### src/rtl/mult_share_arbiter_pkg.sv
// mult_share_arbiter_pkg: FSM state encodings and default sizing for the shared multiplier arbiter
package mult_share_arbiter_pkg;
  typedef enum logic [2:0] {
    IDLE      = 3'd0,
    ISSUE     = 3'd1,
    WAIT_BUSY = 3'd2,
    WAIT_DONE = 3'd3,
    RESPOND   = 3'd4
  } state_t;
  localparam int NREQ_D  = 4;
  localparam int WIDTH_D = 8;
endpackage

### src/rtl/mult_share_arbiter_rr_pick.sv
// rr_pick: round-robin selector, first set req at or after ptr wins
module rr_pick
  import mult_share_arbiter_pkg::*;
#(
  parameter  int NREQ = NREQ_D,
  localparam int IW   = $clog2(NREQ)
) (
  input  logic [NREQ-1:0] req,
  input  logic [IW-1:0]   ptr,
  output logic [NREQ-1:0] win,
  output logic [IW-1:0]   idx,
  output logic            any
);
  int j;
  always_comb begin
    j   = 0;
    idx = '0;
    any = 1'b0;
    // walk the ring backwards so the candidate nearest ptr is assigned last
    for (int i = NREQ - 1; i >= 0; i--) begin
      j = int'(ptr) + i;
      if (j >= NREQ) j = j - NREQ;
      if (req[j]) begin
        idx = IW'(j);
        any = 1'b1;
      end
    end
    win = any ? (NREQ'(1) << idx) : '0;
  end
endmodule

### src/rtl/mult_share_arbiter.sv
// mult_share_arbiter: shares one sequential multiplier among NREQ clients
// with round-robin grants and a one-cycle done pulse per finished product
module mult_share_arbiter
  import mult_share_arbiter_pkg::*;
#(
  parameter int NREQ  = NREQ_D,
  parameter int WIDTH = WIDTH_D
) (
  input  logic                  Clk,
  input  logic                  Rst,
  input  logic [NREQ-1:0]       req,
  input  logic [NREQ*WIDTH-1:0] op_a,
  input  logic [NREQ*WIDTH-1:0] op_b,
  output logic [NREQ-1:0]       gnt,
  output logic [NREQ-1:0]       done,
  output logic [2*WIDTH-1:0]    product,
  output logic                  mul_start,
  output logic [WIDTH-1:0]      mul_a,
  output logic [WIDTH-1:0]      mul_b,
  input  logic                  mul_stop,
  input  logic [2*WIDTH-1:0]    mul_product
);
  localparam int IW = $clog2(NREQ);
  state_t state;
  logic [IW-1:0] ptr, sel, idx;
  logic [NREQ-1:0] win;
  logic any;
  rr_pick #(.NREQ(NREQ)) u_pick (
    .req(req),
    .ptr(ptr),
    .win(win),
    .idx(idx),
    .any(any)
  );
  always_ff @(posedge Clk or negedge Rst) begin
    if (!Rst) begin
      state     <= IDLE;
      ptr       <= '0;
      sel       <= '0;
      gnt       <= '0;
      done      <= '0;
      mul_start <= 1'b0;
      product   <= '0;
      mul_a     <= '0;
      mul_b     <= '0;
    end else begin
      case (state)
        IDLE: if (any && mul_stop) begin
          mul_a     <= op_a[idx*WIDTH +: WIDTH];
          mul_b     <= op_b[idx*WIDTH +: WIDTH];
          gnt       <= win;
          sel       <= idx;
          mul_start <= 1'b1;
          state     <= ISSUE;
        end
        ISSUE: begin
          mul_start <= 1'b0;
          state     <= WAIT_BUSY;
        end
        WAIT_BUSY: if (!mul_stop) state <= WAIT_DONE;
        WAIT_DONE: if (mul_stop) begin
          product <= mul_product;
          done    <= gnt;
          state   <= RESPOND;
        end
        RESPOND: begin
          done  <= '0;
          gnt   <= '0;
          ptr   <= (sel == IW'(NREQ - 1)) ? '0 : sel + 1'b1;
          state <= IDLE;
        end
        default: state <= IDLE;
      endcase
    end
  end
endmodule
### config.mk
export PLATFORM = ihp-sg13g2
export DESIGN_NAME = mult_share_arbiter
export DESIGN_NICKNAME = d
export VERILOG_FILES = /design/src/rtl/mult_share_arbiter_pkg.sv /design/src/rtl/mult_share_arbiter_rr_pick.sv /design/src/rtl/mult_share_arbiter.sv
export SDC_FILE = /design/constraint.sdc
export NUM_CORES = 1
export LEC_CHECK = 0
export CAP_MARGIN = 0
export CORE_MARGIN = 25
export CORE_UTILIZATION = 45
export DETAILED_ROUTE_END_ITERATION = 8
export DONT_BUFFER_PORTS = 1
export SYNTH_ARGS = -nofsm -noshare
export SYNTH_HDL_FRONTEND = slang
export SYNTH_SLANG_ARGS = --single-unit
### constraint.sdc
create_clock -name Clk -period 1.8 [get_ports Clk]
set_input_delay 0.27 -clock Clk [delete_from_list [all_inputs] [get_ports Clk]]
set_output_delay 0.27 -clock Clk [all_outputs]
set_load 0.005 [all_outputs]
==> results of run 1 <==
worst paths after layout:
kind / to / cells after the start / slack (ps) / start
min in group Clk: product[4]$_DFFE_PN0P_ / 1 / 160 / mul_product[4]
worst min register to register: done[1]$_DFFE_PN0P_ / 2 / 310 / done[1]$_DFFE_PN0P_
worst max-delay path: mul_a[2]$_DFFE_PN0P_ / 6 / 350 / ptr[1]$_DFFE_PN0P_
worst max register to register: mul_a[2]$_DFFE_PN0P_ / 6 / 350 / ptr[1]$_DFFE_PN0P_
max in group asynchronous: product[7]$_DFFE_PN0P_ / 0 / 1620 / Rst
worst min-delay path: mul_b[2]$_DFFE_PN0P_ / 0 / 130 / Rst
registers in the layout (all words and copies together), names as in the netlist:
name / count
mul_start: 1
mul_a: 8
sel: 2
ptr: 2
done: 4
gnt: 4
state: 3
mul_b: 8
product: 16
synth_stat cells, drive strengths merged:
| master | n | share of area, % |
|---|---|---|
| a21o | 3 | 0.81 |
| a21oi | 25 | 4.8 |
| a221oi | 19 | 5.9 |
| a22oi | 19 | 4.4 |
| and2 | 4 | 0.78 |
| and3 | 14 | 3.8 |
| buf | 19 | 4.8 |
| dfrbpq | 48 | 50 |
| inv | 40 | 4.7 |
| mux2 | 16 | 6.2 |
| nand2 | 18 | 2.8 |
| nand2b | 2 | 0.39 |
| nand3 | 4 | 0.78 |
| nor2 | 9 | 1.5 |
| nor2b | 5 | 0.97 |
| nor3 | 2 | 0.54 |
| nor4 | 1 | 0.23 |
| o21ai | 27 | 5.2 |
| or2 | 3 | 0.58 |
| or3 | 1 | 0.27 |
| xor2 | 1 | 0.31 |
routing by layer:
| layer | part of all wire (%) | vias up |
|---|---|---|
| Metal1 | - | 1064 |
| Metal2 | 48 | 971 |
| Metal3 | 50 | 36 |
| Metal4 | 2.1 | 0 |
| Metal5 | 0 | - |
through the flow:
stage / area [µm²] / total power, W / cells
6_report: 4800 / 0.00371 / 300
5_1_grt: 4800 / 0.00395 / 300
4_1_cts: 4800 / 0.00376 / 300
3_5_place_dp: 4670 / 0.00335 / 291
3_3_place_gp: 4670 / 0.00333 / 291
2_1_floorplan: 4680 / 0.00310 / 280
final cells by class:
cell class | count | area, µm² | share of cell area (%)
inverter | 40 | 218 | 4.53
timing repair buffer | 30 | 218 | 4.53
sequential | 48 | 2350 | 48.9
clock buffer | 9 | 131 | 2.72
multi-input combinational | 173 | 1890 | 39.3
cell families after synthesis:
kind of cell | count (synthesis)
AOI/OAI and AO/OA | 93
xor gates and xnor gates | 1
buffers and inverters | 59
DFF | 48
muxes | 16
and+or+nand+nor | 63
power groups by stage:
stage | combinational, W | clock (W) | sequential [W]
after floorplan | 0.000796 | 0 | 0.00230
after global placement | 0.000875 | 0 | 0.00245
after detailed placement | 0.000899 | 0 | 0.00245
after CTS | 0.000897 | 0.000420 | 0.00244
after global routing | 0.00102 | 0.000458 | 0.00248
final | 0.000899 | 0.000403 | 0.00241
worst reg2reg max path, stage delays in order (launching register included):
cell and delay (ps):
dfrbpq_1 210, buf_1 150, a21o_1 150, a221oi_1 330
buf_1 250, a221oi_1 120, a22oi_1 90
==> impl_metrics.csv, run 1 <==
group,metric,value,unit
status,status,"completed",
floorplan,tap_cells,0,
setup_path,critPathBufInv,2,
floorplan,core,9950,µm²
clocking,cts_hold_buf,0,
timing,fin_skew,5.57,ps
job,drv_cap,0,
synthesis,synthesis.area,4680,µm²
timing,drv_fanout,0,
clocking,clk_latency,230,ps
setup_path,crit_type,"flip-flop to flip-flop",
synthesis,syn_nets,367,
timing,hold_viol_final,0,
synthesis,synth_xor_area_share,0.310,%
placement,io_buffers,0,
timing,grt_setup_unrepaired,"no",
floorplan,die-area,23100,µm²
synthesis,post_synth_num_cell_types,26,
synthesis,synth_seq_cells,48,
timing,worst_pin_slew,388,ps
route,vias,2071,
route,routed_wl,11100,µm
clocking,clock_sinks,48,
floorplan,rows,26,
synthesis,synth_area_per_cell,16.7,µm²
synthesis,postSynthCellCount,280,
route,ant_nets,0,
grt,grt_pass1_wl,16300,µm
route,routedWlPerCell,37.0,µm
timing,relSlewSlack,84.5,%
grt,grt_overflow,0,
grt,use_metal3,11.6,%
layout,num_antenna_cells,0,
pwr,cellPowerDensity,773,nW/µm²
timing,fin_hold_ws,133,ps
timing,slew_viol_final,0,
timing,fin_ws,347,ps
setup_path,crit_arrival,1550,ps
synthesis,synth_compound_area_share,21.2,%
pwr,internal_power,0.00273,W
route,drc,0,
clocking,clk_pin_slew,50,ps
pwr,power_frac_clock,10.9,%
pwr,p_leak,342,nW
timing,layout_min_cycle_time,1450,ps
timing,max_clock_freq,688,MHz
layout,area_delta_synth_final,2.60,%
synthesis,ys_warn_count,1,
route,dr.first_iter.drc_count,107,
clocking,clockRootBuffer,"buf_4",
floorplan,die_h,152,µm
floorplan,die_x,152,µm
clocking,cts_max_level,3,
layout,nFillCells,578,
route,metal3_length,5580,µm
layout,final_common_cell,"dfrbpq_1",
grt,metal2_usage,14.7,%
placement,place_congestion,0.577,
setup_path,critPathSlowestCell,"a221oi_1",
setup_path,worst_path_largest_cell_delay,330,ps
timing,fin_crit_sh,80.7,%
setup_path,crit_chain,"buf_1 > a21o_1 > a221oi_1 > buf_1 > a221oi_1 > a22oi_1",
grt,grt_max_degree,49,
layout,layout-drive-gt1-share,3.67,%
timing,setup_viol,0,
pwr,peakVddDrop,5.73,mV
grt,grt_busiest_layer,"Metal2",
route,drt_pass1_iterations,4,
floorplan,start_util,47.0,%
layout,fin_util,48.3,%
clocking,cts-resized-gates,0,
pwr,p_sw,0.000978,W
synthesis,ys_seq_area_share,50.2,%
pwr,power_frac_comb,24.2,%
synthesis,muxShareOfSynthArea,6.20,%
setup_path,path_delay_family,"compound AO/OA/AOI/OAI gates",
clocking,cts_setup_buffers,0,
synthesis,synth_comb_area_leader,"compound AO/OA/AOI/OAI gates",
placement,pre_cts_ws,351,ps
setup_path,worstSetupEndpointType,"flip-flop",
placement,hpwlAfterDp,9260,µm
timing,tns,0,ps
route,dr_wl_metal4,231,µm
grt,grt_pass1_vias,2145,
setup_path,cp_max_fo,8,
layout,layout.nets,389,
clocking,cts_max_path_buffers,2,
clocking,numCtsBuffers,9,
clocking,cts_tree,"built",
floorplan,ios,128,
grt,metal4_usage,0,%
layout,final_cell_mix,"48 x dfrbpq_1, 40 x inv_1, 30 x buf_1, 27 x o21ai_1, 25 x a21oi_1",
pwr,switching_share,26.3,%
pwr,sequentialPowerShare,64.9,%
grt,antenna_found_initial,0,
route,routed_via_density,6.90,
grt,track_usage,6.50,%
synthesis,synth-simple-area-share,12.6,%
route,drt-metal2-wl,5280,µm
hold_path,hp-class,"input pin to asynchronous set/reset pin",
setup_path,start_kind,"flip-flop",
setup_path,critical_path_required,1900,ps
No activity file was read; power rests on OpenSTA's default activity.
==> run 2, diff against run 1 <==
- clock period: 1.8 -> 1.35 ns (I/O delays scaled with it)
==> run 2 against run 1 <==
Net effect:
- cell count rose by 1.0%
- register-to-register slack got worse by 240 ps
- clock-buffer cell count stayed put
- sequential power rose by 33%
- clock power increased by 35%
- wire length is 0.28% lower
- worst hold slack got worse by 63 ps
- largest power group unchanged
==> impl_metrics.csv, run 2 (same netlist as run 1, synthesis figures left out) <==
group,metric,value,unit
route,routed_wl,11100,µm
route,drt_pass1_iterations,4,
layout,layout.nets,392,
clocking,clk_latency,230,ps
layout,largest_reg_flops,16,
grt,grt_pass1_wl,16300,µm
clocking,cts_tree,"built",
floorplan,ios,128,
floorplan,core,9950,µm²
timing,grt_setup_unrepaired,"no",
setup_path,path_delay_family,"buffers and inverters",
placement,place_congestion,0.562,
setup_path,crit_type,"flip-flop to flip-flop",
setup_path,critPathBufInv,3,
setup_path,r2r_cells,8,
clocking,cts_hold_buf,0,
route,vias,2028,
timing,slew_viol_final,0,
timing,hold_viol_final,0,
route,routedWlPerCell,36.5,µm
route,drc,0,
timing,worst_pin_slew,297,ps
layout,num_antenna_cells,0,
job,drv_cap,0,
grt,track_usage,6.44,%
grt,grt_pass1_vias,2139,
setup_path,crit_chain,"buf_1 > nand2b_1 > a21oi_1 > or3_1 > buf_8 > buf_2 > o21ai_1 > a22oi_1",
status,status,"completed",
pwr,p_leak,339,nW
grt,antenna_found_initial,0,
setup_path,critPathSlowestCell,"dfrbpq_1",
placement,place_area,4770,µm²
pwr,cellPowerDensity,1030,nW/µm²
setup_path,r2r-start,"ptr[0]$_DFFE_PN0P_",
layout,regMostFlops,"product",
clocking,cts_max_path_buffers,2,
timing,max_clock_freq,807,MHz
setup_path,crit_arrival,1340,ps
placement,hpwlAfterDp,9090,µm
setup_path,worstSetupEndpointType,"flip-flop",
floorplan,rows,26,
timing,fin_skew,6.12,ps
floorplan,die_x,152,µm
setup_path,critical_path_required,1450,ps
setup_path,cp.depth,8,
route,ant_nets,0,
floorplan,tap_cells,0,
timing,fin_crit_sh,91.8,%
floorplan,die-area,23100,µm²
clocking,cts_max_level,3,
layout,fin_area,4910,µm²
grt,grt_max_degree,49,
timing,setup_viol,0,
layout,final_cell_mix,"48 x dfrbpq_1, 40 x inv_1, 27 x o21ai_1, 25 x a21oi_1, 20 x buf_1",
timing,layout_min_cycle_time,1240,ps
clocking,clockRootBuffer,"buf_4",
clocking,clk_pin_slew,50,ps
floorplan,start_util,47.0,%
pwr,p_total,0.00505,W
layout,area_delta_synth_final,4.80,%
setup_path,start_kind,"flip-flop",
route,dr.first_iter.drc_count,77,
layout,nFillCells,576,
layout,layout-drive-gt1-share,7.92,%
placement,io_buffers,0,
layout,top_regs,"product x16, mul_a x8, mul_b x8",
setup_path,r2r_end,"mul_a[7]$_DFFE_PN0P_",
setup_path,cp_max_fo,8,
timing,tns,0,ps
clocking,numCtsBuffers,9,
grt,grt_overflow,0,
setup_path,reg2reg_setup_slack,110,ps
setup_path,worst_path_largest_cell_delay,260,ps
timing,relSlewSlack,88.2,%
timing,drv_fanout,0,
clocking,clock_sinks,48,
floorplan,die_h,152,µm
layout,final_common_cell,"dfrbpq_1",
route,routed_via_density,6.69,
hold_path,hp-class,"input pin to asynchronous set/reset pin",
pwr,peakVddDrop,6.46,mV
-- run 2: cell count changes in the layout (fill, tap and decap cells not counted) --
cell,previous run,this run
buf_1,30,20
buf_2,0,9
buf_8,0,4
-- run 2: metrics by stage --
step | cells | util [%] | hold slack, ps | setup WS, ps
after floorplan | 280 | - | 269 | 280
after global placement | 294 | 48.0 | 286 | 158
after detailed placement | 294 | 48.0 | 286 | 101
after CTS | 303 | 49.3 | 75.4 | 86.6
after global routing | 303 | 49.3 | 53.5 | 19.3
final | 303 | 49.3 | 69.9 | 111
-- run 2: timing repair --
action / in CTS / in global routing
setup endpoints to repair: 0 / 6
setup buffers: 0 / 0
resized for setup: 0 / 2
-- run 2: worst max path at each step --
stage	from	slack, ps	to
6_report	ptr[0]$_DFFE_PN0P_	110	mul_a[7]$_DFFE_PN0P_
5_1_grt	ptr[0]$_DFFE_PN0P_	20	mul_a[2]$_DFFE_PN0P_
4_1_cts	ptr[1]$_DFFE_PN0P_	90	mul_a[2]$_DFFE_PN0P_
3_5_place_dp	ptr[1]$_DFFE_PN0P_	100	mul_a[2]$_DFFE_PN0P_
3_3_place_gp	ptr[0]$_DFFE_PN0P_	160	mul_a[2]$_DFFE_PN0P_
2_1_floorplan	ptr[1]$_DFFE_PN0P_	280	mul_a[0]$_DFFE_PN0P_
-- run 2: layer usage --
layer / wire length (µm) / up-vias / track usage (%)
Metal4: 181 / 0 / 0.135
Metal2: 5390 / 930 / 14.6
Metal1: - / 1072 / -
Metal5: 0 / - / 0
Metal3: 5490 / 26 / 11.3
-- run 2: cell type report --
| cell class | count | area (µm²) | share of cell area [%] |
|---|---|---|---|
| sequential | 48 | 2350 | 47.9 |
| multi-input combinational | 173 | 1890 | 38.4 |
| timing repair buffer | 33 | 321 | 6.54 |
| inverter | 40 | 218 | 4.44 |
| clock buffer | 9 | 131 | 2.66 |
-- run 2: power by group --
part	switching, W	internal, W
Sequential	0.000370	0.00284
Clock	0.000299	0.000245
Combinational	0.000649	0.000646
Total	0.00132	0.00373
==> run 3, diff against run 2 <==
- ABC_AREA: default -> 1
- CORE_MARGIN: 25 -> default
- TNS_END_PERCENT: default -> 100
==> run 3 against run 2 <==
Net effect:
- the flow now finishes with violations (negative setup slack)
- first-iteration DRC count is 71% higher
- highest routed layer is now Metal5
- cell count increased by 21%
- synthesized cell count up 15%
- area after synthesis increased by 2.4%
- worst hold slack gained 3.3 ps
- sequential cell count unchanged
- critical path type unchanged
- via count rose by 8.3%
- critical path depth is 4 higher
- clock-buffer cell count unchanged
==> impl_metrics.csv, run 3 <==
group,metric,value,unit
status,status,"finished, violations left",
status,failed_checks,"negative setup slack",
setup_path,start_kind,"flip-flop",
synthesis,post_synth_num_cell_types,25,
layout,layout.nets,457,
synthesis,synth_area_leaders,"dfrbpq_1 49%, nand2_1 8.8%, nand3_1 8.3%",
setup_path,worstSetupEndpointType,"flip-flop",
route,drt_pass1_iterations,4,
floorplan,tap_cells,0,
floorplan,rows,26,
clocking,cts_tree,"built",
layout,area_delta_synth_final,16.5,%
layout,regMostFlops,"product",
route,routed_wl,10600,µm
synthesis,ys.flop_type,"dfrbpq_1",
timing,drv_fanout,0,
clocking,cts_hold_buf,0,
route,routed_via_density,5.97,
placement,hpwlAfterDp,8400,µm
grt,grt_overflow,0,
clocking,numCtsBuffers,9,
setup_path,critPathSlowestCell,"dfrbpq_2",
clocking,clock_sinks,48,
floorplan,die_h,138,µm
synthesis,synth_area_per_cell,14.9,µm²
timing,relSlewSlack,91.0,%
layout,final_common_cell,"dfrbpq_1",
timing,grt_setup_unrepaired,"yes",
timing,max_clock_freq,704,MHz
grt,grt_pass1_wl,15900,µm
placement,place_congestion,0.580,
layout,num_antenna_cells,0,
route,routedWlPerCell,28.7,µm
floorplan,ios,128,
clocking,clk_pin_slew,40,ps
route,ant_nets,0,
setup_path,worst_path_largest_cell_delay,220,ps
timing,worst_pin_slew,225,ps
synthesis,synthesis.area,4790,µm²
floorplan,die-area,19100,µm²
timing,fin_crit_sh,105,%
setup_path,path_common_cell,"nand2_2",
grt,track_usage,7.48,%
setup_path,crit_arrival,1530,ps
clocking,cts_max_path_buffers,2,
layout,layout-drive-gt1-share,23.6,%
layout,final_cell_mix,"47 x dfrbpq_1, 44 x nand3_1, 41 x nand2_1, 38 x nor2_1, 22 x buf_1",
route,drc,0,
job,drv_cap,0,
setup_path,cp_max_fo,8,
synthesis,synth_seq_cells,48,
grt,antenna_found_initial,0,
hold_path,hp-class,"input pin to asynchronous set/reset pin",
layout,fin_area,5580,µm²
synthesis,yosysMostFrequentCell,"nand2_1",
setup_path,critical_path_required,1460,ps
route,vias,2197,
setup_path,crit_chain,"buf_8 > xor2_1 > nand2_2 > nand2_2 > nand2_2 > nand3_1 > nand2_2 > nor2_2 > buf_8 > a21oi_2 > nor2b_1 > nor2_1",
timing,fin_skew,4.56,ps
clocking,clockRootBuffer,"buf_4",
synthesis,syn_nets,409,
placement,place_area,5120,µm²
clocking,clk_latency,230,ps
floorplan,start_util,47.5,%
floorplan,core,10100,µm²
placement,io_buffers,0,
synthesis,ys_warn_count,1,
timing,fin_ws,-71.1,ps
clocking,cts_max_level,3,
grt,grt_max_degree,49,
synthesis,postSynthCellCount,322,
synthesis,synth_top_area_share,49.1,%
timing,layout_min_cycle_time,1420,ps
layout,largest_reg_flops,16,
synthesis,synth_area_leader_cell,"dfrbpq_1",
timing,setup_viol,17,
layout,top_regs,"product x16, mul_a x8, mul_b x8",
grt,grt_pass1_vias,2303,
timing,slew_viol_final,0,
synthesis,ys_seq_area_share,49.1,%
floorplan,die_x,138,µm
synthesis,synth_common_cells,"58 x nand2_1, 48 x dfrbpq_1, 44 x nand3_1, 44 x nor2_1, 21 x nor2b_1",
route,dr.first_iter.drc_count,132,
setup_path,crit_type,"flip-flop to flip-flop",
timing,hold_viol_final,0,
run 3: cell types whose count changed in the layout (fill, tap and decap cells not counted), sizes merged, moves of 18 or more:
cell    delta
inv       -21
nand2     +44
a221oi    -19
nor2      +37
nand3     +40
a22oi     -18
buf       +18
run 3: timing repair:
item / in CTS / in global routing
gates cloned: 0 / 0
gates resized for setup: 27 / 29
endpoints found under the setup margin: 16 / 25
pin swaps: 9 / 14
setup buffers: 6 / 4
run 3: path summary, 6_finish.rpt:
| path | endpoint | start | slack, ps | cells past startpoint |
|---|---|---|---|---|
| worst max register to register | mul_b[4]$_DFFE_PN0P_ | ptr[0]$_DFFE_PN0P_ | -70 | 12 |
| worst min register to register | ptr[0]$_DFFE_PN0P_ | sel[0]$_DFFE_PN0P_ | 300 | 1 |
| min in group Clk | product[8]$_DFFE_PN0P_ | mul_product[8] | 100 | 1 |
| worst max-delay path | mul_b[4]$_DFFE_PN0P_ | ptr[0]$_DFFE_PN0P_ | -70 | 12 |
| max in group asynchronous | state[0]$_DFFE_PN0P_ | Rst | 1240 | 0 |
| worst min-delay path | mul_b[5]$_DFFE_PN0P_ | Rst | 70 | 0 |
run 3: logic make-up after synthesis:
kind of cell / after synthesis / synth area share (%)
DFF: 48 / 49.1
buffers and inverters: 33 / 5.07
muxes: 16 / 6.06
and+or+nand+nor: 191 / 32.7
AOI/OAI and AO/OA: 31 / 6.24
xor gates and xnor gates: 3 / 0.908
run 3: final cells by class:
type / instances / area (µm²)
Fill cell: 572 / 4510
Clock buffer: 9 / 131
Timing Repair Buffer: 51 / 621
Multi-Input combinational cell: 241 / 2360
Sequential cell: 48 / 2350
Inverter: 19 / 116
run 3: per-layer routing:
metal | vias up | track usage, % | routed length [µm]
Metal3 | 39 | 12.6 | 5230
Metal5 | - | 0 | 1
Metal2 | 976 | 17.9 | 5150
Metal1 | 1180 | - | -
Metal4 | 2 | 0 | 176
run 3: worst max-delay path, delay by kind of cell (launching register included):
kind / cells / cell delay, ps
compound gates: 1 / 50
flops: 1 / 220
xor+xnor: 1 / 160
simple gates: 8 / 650
buf+inv: 2 / 210
run 3: metrics by stage:
stage               hold WS (ps)  cells  setup slack, ps  setup TNS [ps]  util (%)
floorplan                    273    322             66.5               0         -
global placement             289    350            -18.6           -20.8      50.7
detailed placement           292    350            -65.8            -723      50.7
CTS                         81.5    364            -32.0            -351      53.8
global route                61.3    368             -185           -3110      55.3
finish                      73.2    368            -71.1            -948      55.3
Power of run 3 is not shown: default switching activity piles up to over one toggle a cycle in this logic, so the estimate is an artifact.
